--- src/rtl/cpu_bus_arbiter_if.sv ---
// Requester-side and cpu_bus-side signals of the two-port bus arbiter.
// Latency: none, wires only.
// Backpressure: req is level-held until ack; bus READY stretches the access.
interface cpu_bus_arbiter_if;
    logic        m0_req;
    logic [31:0] m0_addr;
    logic [31:0] m0_wdata;
    logic [1:0]  m0_wlen;
    logic        m0_ack;
    logic        m0_err;
    logic [31:0] m0_rdata;

    logic        m1_req;
    logic [31:0] m1_addr;
    logic [31:0] m1_wdata;
    logic [1:0]  m1_wlen;
    logic        m1_ack;
    logic        m1_err;
    logic [31:0] m1_rdata;

    logic [31:0] bus_address;
    logic [31:0] bus_wdata;
    logic [1:0]  bus_WLEN;
    logic        bus_EN_N;
    logic        bus_READY;
    logic [31:0] bus_rdata;

    logic [1:0]  grant;
    logic        busy;

    // Arbiter side: serves the requesters and drives the shared bus.
    modport slave (
        input  m0_req, m0_addr, m0_wdata, m0_wlen,
        output m0_ack, m0_err, m0_rdata,
        input  m1_req, m1_addr, m1_wdata, m1_wlen,
        output m1_ack, m1_err, m1_rdata,
        output bus_address, bus_wdata, bus_WLEN, bus_EN_N,
        input  bus_READY, bus_rdata,
        output grant, busy
    );

    // Environment side: requesters plus the bus target.
    modport master (
        output m0_req, m0_addr, m0_wdata, m0_wlen,
        input  m0_ack, m0_err, m0_rdata,
        output m1_req, m1_addr, m1_wdata, m1_wlen,
        input  m1_ack, m1_err, m1_rdata,
        input  bus_address, bus_wdata, bus_WLEN, bus_EN_N,
        output bus_READY, bus_rdata,
        input  grant, busy
    );
endinterface

--- src/rtl/cpu_bus_arbiter.sv ---
// Two-requester round-robin arbiter/sequencer serialising accesses onto cpu_bus.
// Latency: grant to ack is SETTLE_CYC+1 cycles minimum, plus bus wait cycles.
// Backpressure: requests wait in IDLE while busy; bus READY (or timeout) ends each access.
module cpu_bus_arbiter #(
    parameter int unsigned SETTLE_CYC = 2,
    parameter int unsigned TIMEOUT    = 1024
) (
    input  logic              clk,
    input  logic              rst,
    cpu_bus_arbiter_if.slave  io
);
    typedef enum logic [1:0] {
        IDLE   = 2'd0,
        SETTLE = 2'd1,
        WAIT   = 2'd2,
        DONE   = 2'd3
    } state_t;

    localparam logic [15:0] SETTLE_LAST  = 16'(SETTLE_CYC - 1);
    localparam logic [15:0] TIMEOUT_LAST = 16'(TIMEOUT - 1);

    state_t      state_q, state_d;
    logic [15:0] cnt_q, cnt_d;
    logic        last_grant_q, last_grant_d;
    logic [1:0]  grant_q, grant_d;
    logic [31:0] addr_q, addr_d;
    logic [31:0] wdata_q, wdata_d;
    logic [1:0]  wlen_q, wlen_d;
    logic        en_n_q, en_n_d;
    logic [1:0]  ack_q, ack_d;
    logic [1:0]  err_q, err_d;
    logic [31:0] rdata0_q, rdata0_d;
    logic [31:0] rdata1_q, rdata1_d;
    logic        busy_q, busy_d;
    logic        win;
    logic        owner;

    // Next-state and registered-output computation for the sequencer.
    always_comb begin
        state_d      = state_q;
        cnt_d        = cnt_q;
        last_grant_d = last_grant_q;
        grant_d      = grant_q;
        addr_d       = addr_q;
        wdata_d      = wdata_q;
        wlen_d       = wlen_q;
        en_n_d       = en_n_q;
        ack_d        = ack_q;
        err_d        = err_q;
        rdata0_d     = rdata0_q;
        rdata1_d     = rdata1_q;
        win          = 1'b0;
        owner        = grant_q[1];

        unique case (state_q)
            IDLE: begin
                if (io.m0_req || io.m1_req) begin
                    // On a tie the requester that did not win last time goes first.
                    if (io.m0_req && io.m1_req) win = ~last_grant_q;
                    else                        win = io.m1_req;
                    addr_d       = win ? io.m1_addr  : io.m0_addr;
                    wdata_d      = win ? io.m1_wdata : io.m0_wdata;
                    wlen_d       = win ? io.m1_wlen  : io.m0_wlen;
                    en_n_d       = 1'b0;
                    grant_d      = win ? 2'b10 : 2'b01;
                    last_grant_d = win;
                    cnt_d        = '0;
                    state_d      = SETTLE;
                end
            end
            SETTLE: begin
                // READY is still the stale registered value from the previous access.
                if (cnt_q == SETTLE_LAST) begin
                    cnt_d   = '0;
                    state_d = WAIT;
                end else begin
                    cnt_d = cnt_q + 16'd1;
                end
            end
            WAIT: begin
                if (io.bus_READY) begin
                    if (wlen_q == 2'b00) begin
                        if (owner) rdata1_d = io.bus_rdata;
                        else       rdata0_d = io.bus_rdata;
                    end
                    ack_d[owner] = 1'b1;
                    en_n_d       = 1'b1;
                    state_d      = DONE;
                end else if (cnt_q == TIMEOUT_LAST) begin
                    ack_d[owner] = 1'b1;
                    err_d[owner] = 1'b1;
                    en_n_d       = 1'b1;
                    state_d      = DONE;
                end else begin
                    cnt_d = cnt_q + 16'd1;
                end
            end
            DONE: begin
                // req is not sampled here, which guarantees an EN_N-high gap.
                ack_d   = 2'b00;
                err_d   = 2'b00;
                grant_d = 2'b00;
                wlen_d  = 2'b00;
                state_d = IDLE;
            end
            default: state_d = IDLE;
        endcase

        busy_d = (state_d != IDLE);
    end

    // State and output registers; reset drops any in-flight access silently.
    always_ff @(posedge clk or posedge rst) begin
        if (rst) begin
            state_q      <= IDLE;
            cnt_q        <= '0;
            last_grant_q <= 1'b1;
            grant_q      <= '0;
            addr_q       <= '0;
            wdata_q      <= '0;
            wlen_q       <= '0;
            en_n_q       <= 1'b1;
            ack_q        <= '0;
            err_q        <= '0;
            rdata0_q     <= '0;
            rdata1_q     <= '0;
            busy_q       <= 1'b0;
        end else begin
            state_q      <= state_d;
            cnt_q        <= cnt_d;
            last_grant_q <= last_grant_d;
            grant_q      <= grant_d;
            addr_q       <= addr_d;
            wdata_q      <= wdata_d;
            wlen_q       <= wlen_d;
            en_n_q       <= en_n_d;
            ack_q        <= ack_d;
            err_q        <= err_d;
            rdata0_q     <= rdata0_d;
            rdata1_q     <= rdata1_d;
            busy_q       <= busy_d;
        end
    end

    assign io.m0_ack      = ack_q[0];
    assign io.m0_err      = err_q[0];
    assign io.m0_rdata    = rdata0_q;
    assign io.m1_ack      = ack_q[1];
    assign io.m1_err      = err_q[1];
    assign io.m1_rdata    = rdata1_q;
    assign io.bus_address = addr_q;
    assign io.bus_wdata   = wdata_q;
    assign io.bus_WLEN    = wlen_q;
    assign io.bus_EN_N    = en_n_q;
    assign io.grant       = grant_q;
    assign io.busy        = busy_q;
endmodule
--- src/flat_wrapper.sv ---
// flat-port wrapper written by rule: the top's interface ports become plain ports
module cpu_bus_arbiter_flat 
#(
    parameter int unsigned SETTLE_CYC = 2,
    parameter int unsigned TIMEOUT    = 1024
)
  (clk, rst, io_m0_req, io_m0_addr, io_m0_wdata, io_m0_wlen, io_m0_ack, io_m0_err, io_m0_rdata, io_m1_req, io_m1_addr, io_m1_wdata, io_m1_wlen, io_m1_ack, io_m1_err, io_m1_rdata, io_bus_address, io_bus_wdata, io_bus_WLEN, io_bus_EN_N, io_bus_READY, io_bus_rdata, io_grant, io_busy);
  cpu_bus_arbiter_if io_i ();
  input  logic clk;
  input  logic rst;
  input wire logic [$bits(io_i.m0_req)-1:0] io_m0_req;
  input wire logic [$bits(io_i.m0_addr)-1:0] io_m0_addr;
  input wire logic [$bits(io_i.m0_wdata)-1:0] io_m0_wdata;
  input wire logic [$bits(io_i.m0_wlen)-1:0] io_m0_wlen;
  output wire logic [$bits(io_i.m0_ack)-1:0] io_m0_ack;
  output wire logic [$bits(io_i.m0_err)-1:0] io_m0_err;
  output wire logic [$bits(io_i.m0_rdata)-1:0] io_m0_rdata;
  input wire logic [$bits(io_i.m1_req)-1:0] io_m1_req;
  input wire logic [$bits(io_i.m1_addr)-1:0] io_m1_addr;
  input wire logic [$bits(io_i.m1_wdata)-1:0] io_m1_wdata;
  input wire logic [$bits(io_i.m1_wlen)-1:0] io_m1_wlen;
  output wire logic [$bits(io_i.m1_ack)-1:0] io_m1_ack;
  output wire logic [$bits(io_i.m1_err)-1:0] io_m1_err;
  output wire logic [$bits(io_i.m1_rdata)-1:0] io_m1_rdata;
  output wire logic [$bits(io_i.bus_address)-1:0] io_bus_address;
  output wire logic [$bits(io_i.bus_wdata)-1:0] io_bus_wdata;
  output wire logic [$bits(io_i.bus_WLEN)-1:0] io_bus_WLEN;
  output wire logic [$bits(io_i.bus_EN_N)-1:0] io_bus_EN_N;
  input wire logic [$bits(io_i.bus_READY)-1:0] io_bus_READY;
  input wire logic [$bits(io_i.bus_rdata)-1:0] io_bus_rdata;
  output wire logic [$bits(io_i.grant)-1:0] io_grant;
  output wire logic [$bits(io_i.busy)-1:0] io_busy;
  assign io_i.m0_req = io_m0_req;
  assign io_i.m0_addr = io_m0_addr;
  assign io_i.m0_wdata = io_m0_wdata;
  assign io_i.m0_wlen = io_m0_wlen;
  assign io_m0_ack = io_i.m0_ack;
  assign io_m0_err = io_i.m0_err;
  assign io_m0_rdata = io_i.m0_rdata;
  assign io_i.m1_req = io_m1_req;
  assign io_i.m1_addr = io_m1_addr;
  assign io_i.m1_wdata = io_m1_wdata;
  assign io_i.m1_wlen = io_m1_wlen;
  assign io_m1_ack = io_i.m1_ack;
  assign io_m1_err = io_i.m1_err;
  assign io_m1_rdata = io_i.m1_rdata;
  assign io_bus_address = io_i.bus_address;
  assign io_bus_wdata = io_i.bus_wdata;
  assign io_bus_WLEN = io_i.bus_WLEN;
  assign io_bus_EN_N = io_i.bus_EN_N;
  assign io_i.bus_READY = io_bus_READY;
  assign io_i.bus_rdata = io_bus_rdata;
  assign io_grant = io_i.grant;
  assign io_busy = io_i.busy;
  cpu_bus_arbiter #(.SETTLE_CYC(SETTLE_CYC), .TIMEOUT(TIMEOUT)) u_core (.clk(clk), .rst(rst), .io(io_i));
endmodule
--- config.mk ---
export PLATFORM = asap7
export DESIGN_NAME = cpu_bus_arbiter_flat
export DESIGN_NICKNAME = d
export VERILOG_FILES = /design/src/rtl/cpu_bus_arbiter_if.sv /design/src/rtl/cpu_bus_arbiter.sv /design/src/flat_wrapper.sv
export SDC_FILE = /design/constraint.sdc
export NUM_CORES = 1
export LEC_CHECK = 0
export CORE_ASPECT_RATIO = 1.1
export CORE_MARGIN = 1.5
export CORE_UTILIZATION = 50
export CORNER = TC
export DETAILED_ROUTE_END_ITERATION = 8
export DONT_BUFFER_PORTS = 1
export PLACE_DENSITY = 0.68
export SLEW_MARGIN = 30
export SYNTH_ARGS = -nofsm -noshare
export SYNTH_HDL_FRONTEND = slang
export SYNTH_SLANG_ARGS = --single-unit
--- constraint.sdc ---
# times in ps, capacitances in fF
create_clock -name clk -period 1010 [get_ports clk]
set_input_delay 151.5 -clock clk [delete_from_list [all_inputs] [get_ports clk]]
set_output_delay 151.5 -clock clk [all_outputs]
set_load 2 [all_outputs]
==> run metrics <==
status finished, final reports clean; Residual DRC 0; post-DP HPWL between 2 and 2.5 mm; IO Pins about 310; CTS tree done; ant diodes 0; total die area between 300 and 400 µm²; VDD IR max about 1.6 mV; Max Slew Vio Count 0; pin count of the biggest net entering global routing 95; syn avg cell area 0.135 µm²; share of post-route cells with drive strength above 1 35.4%; CP Max Fanout 66; vias in the first global route 7428; setup violators final 0; H-tree depth 4; Tightest Pin Transition between 200 and 250 ps; Via density approximately 7.2; Clock Root Buffer BUFx4; Synth async-reset ratio 100%; count of state elements after synthesis about 160; register area share after synthesis roughly 50%; Yosys cell types 34; initial core utilization between 50% and 60%; YS warnings 1; fin crit period about 470 ps; area post-placement between 100 and 150 µm²; routed vias 8413; Clock Latency Late Sink between 80 and 90 ps; first-pass GRT wire length between 4 and 5 mm; Pwr Density 6300 nW/µm²; nets 1200; CP Class flop to flop; CTS buffer count 17; Worst-path clk slew 17 ps; Leakage ~94 nW; Hold Vio Cnt, Final 0; Post-CTS Repair Setup Buffers 0; die width 17.8 µm; routed wire length roughly 2.8 mm; synthesis-to-finish area growth 12.3%; MaxCap Viol Count 0; Post-DRT Antenna Nets 0; synthesized area around 120 µm²; required time of the critical path 1086 ps; Rel. slew slack between 20% and 30%; TNS Setup 0 ps; synthesized instance count about 900; Worst Skew approximately 5.8 ps; Critical Path End Type flop; Cell Rows between 50 and 60; Sink Count ~160; global route overflow 0; post-cts hold buffer count 0; CP Launch Type flop; Die Y between 15 and 20 µm; drt initial violations 190; Tcrit/Tclk final about 46%; All-Layer GR Usage 9.56%; DR pass1 iterations 4; Routed WL per cell about 2.4 µm; CTS Buffer Depth 2; final instance area between 100 and 150 µm²; Core ar. between 200 and 250 µm²; Post-CTS Resized 0; CP Data Arrival Time 541 ps; worst min path class input pin to asynchronous set/reset pin; max frequency 2150 MHz; PortBufs 0; RSZ-0062 raised after global routing no; worst reg2reg path depth 8; Primary FF master, synth DFFASRHQNx1; GP Congestion about 0.56
## per-layer routing
layer / up-vias / GRT usage [%] / wire, µm
M1: 2997 / - / -
M2: 4558 / 20.0 / 942
M3: 702 / 16.7 / 1200
M4: 156 / 7.06 / 500
M5: 0 / 3.98 / 181
M6: 0 / 0 / 0
M7: - / 0 / 0
## worst max-delay path, cell delays in order, from the launching register on
cell and delay, ps:
DFFASRHQNx1 88, INVx1 28, AND2x2 43, AND4x1 38, BUFx3 61, NAND2x1 78, BUFx6f 44, BUFx6f 25
OA21x2 25
## placed cells by master (no fill, tap or decap), types with 3 or more instances in the layout
cell,count
TIEHIx1,157
NOR2x1,11
AND2x2,145
OR2x2,5
BUFx10,18
DFFASRHQNx1,157
AO32x1,4
BUFx6f,5
AO21x1,74
OA21x2,147
OA211x2,6
AO221x2,9
INVx4,4
AND4x1,5
OR3x1,76
NAND2x1,6
OR4x1,4
INVx1,162
CKINVDCx5p33,3
AND3x1,8
BUFx3,7
## registers in the layout, summed over array words and instances (netlist names)
signal	flops
u_core.io.grant	2
u_core.io.bus_WLEN	2
u_core.ack_q	2
u_core.io.bus_EN_N	1
u_core.io.busy	1
u_core.io.m0_rdata	32
u_core.cnt_q	16
u_core.state_q	2
u_core.io.m1_rdata	32
u_core.io.bus_address	32
u_core.last_grant_q	1
u_core.err_q	2
u_core.io.bus_wdata	32
## stage by stage
| step | setup slack (ps) | std cells | hold WS (ps) | utilization [%] | power (mW) |
|---|---|---|---|---|---|
| 3_5_place_dp | 552 | 1128 | 68.4 | 54.5 | 0.692 |
| 4_1_cts | 546 | 1160 | 67.8 | 57.2 | 0.859 |
| 6_report | 545 | 1162 | 51.1 | 57.6 | 0.855 |
| 2_1_floorplan | 260 | 1051 | 63.7 | - | 0.656 |
| 5_1_grt | 527 | 1162 | 46.0 | 57.6 | 0.884 |
| 3_3_place_gp | 532 | 1121 | 68.6 | 54.0 | 0.687 |
## final timing paths
path                                   start                   endpoint  slack (ps)
max in group asynchronous                rst  u_core.io.bus_address[26]         821
setup / recovery           u_core.state_q[1]     u_core.io.m1_rdata[27]         545
hold reg to reg              u_core.cnt_q[4]            u_core.cnt_q[4]          68
hold / removal                           rst     u_core.io.m1_rdata[14]          51
setup reg to reg           u_core.state_q[1]     u_core.io.m1_rdata[27]         545
min in group clk             u_core.cnt_q[4]            u_core.cnt_q[4]          68
## layout make-up
class / count / area (µm²)
Fill cell: 1247 / 99.9
Sequential cell: 157 / 59.5
Multi-Input combinational cell: 519 / 49.7
Inverter: 163 / 7.17
Tie cell: 157 / 6.87
Clock buffer: 19 / 3.75
Tap cell: 118 / 3.44
Clock inverter: 13 / 2.68
Timing Repair Buffer: 16 / 2.68
## cell families (layout without fill, tap and decap cells)
| group | Yosys count | after routing | synth area share [%] |
|---|---|---|---|
| xor gates and xnor gates | 1 | 1 | 0.133 |
| and+or+nand+nor | 269 | 269 | 19.8 |
| buffers and inverters | 218 | 211 | 9.67 |
| AOI/OAI and AO/OA | 249 | 249 | 21.1 |
| other | 1 | 157 | 0.0362 |
| DFF | 157 | 157 | 49.2 |
## Yosys cell counts (2+ instances only)
| library cell | n | area share, % |
|---|---|---|
| BUFx4f | 7 | 0.68 |
| AND2x2 | 145 | 10 |
| AO221x2 | 9 | 1.2 |
| BUFx2 | 43 | 2.6 |
| OAI22x1 | 2 | 0.24 |
| AND5x1 | 2 | 0.19 |
| OR4x2 | 2 | 0.19 |
| AO21x1 | 74 | 5.4 |
| OR4x1 | 4 | 0.34 |
| AND3x1 | 8 | 0.58 |
| OR3x1 | 76 | 5.5 |
| OA21x2 | 147 | 12 |
| AO32x1 | 4 | 0.39 |
| OA211x2 | 6 | 0.58 |
| BUFx6f | 3 | 0.36 |
| OA31x2 | 2 | 0.36 |
| OR2x2 | 5 | 0.36 |
| AOI211x1 | 2 | 0.29 |
| NOR2x1 | 11 | 0.80 |
| INVx1 | 163 | 5.9 |
| AND4x1 | 5 | 0.42 |
| DFFASRHQNx1 | 157 | 49 |
| BUFx3 | 2 | 0.14 |
| NAND2x1 | 6 | 0.43 |
## where the power goes
part,total (mW),switching [mW],internal [mW],leakage (nW)
logic,0.380,0.211,0.169,60.2
registers,0.306,0.0269,0.280,26.7
clock network,0.169,0.0832,0.0854,7.44
Power figures use the tool's default switching activity.
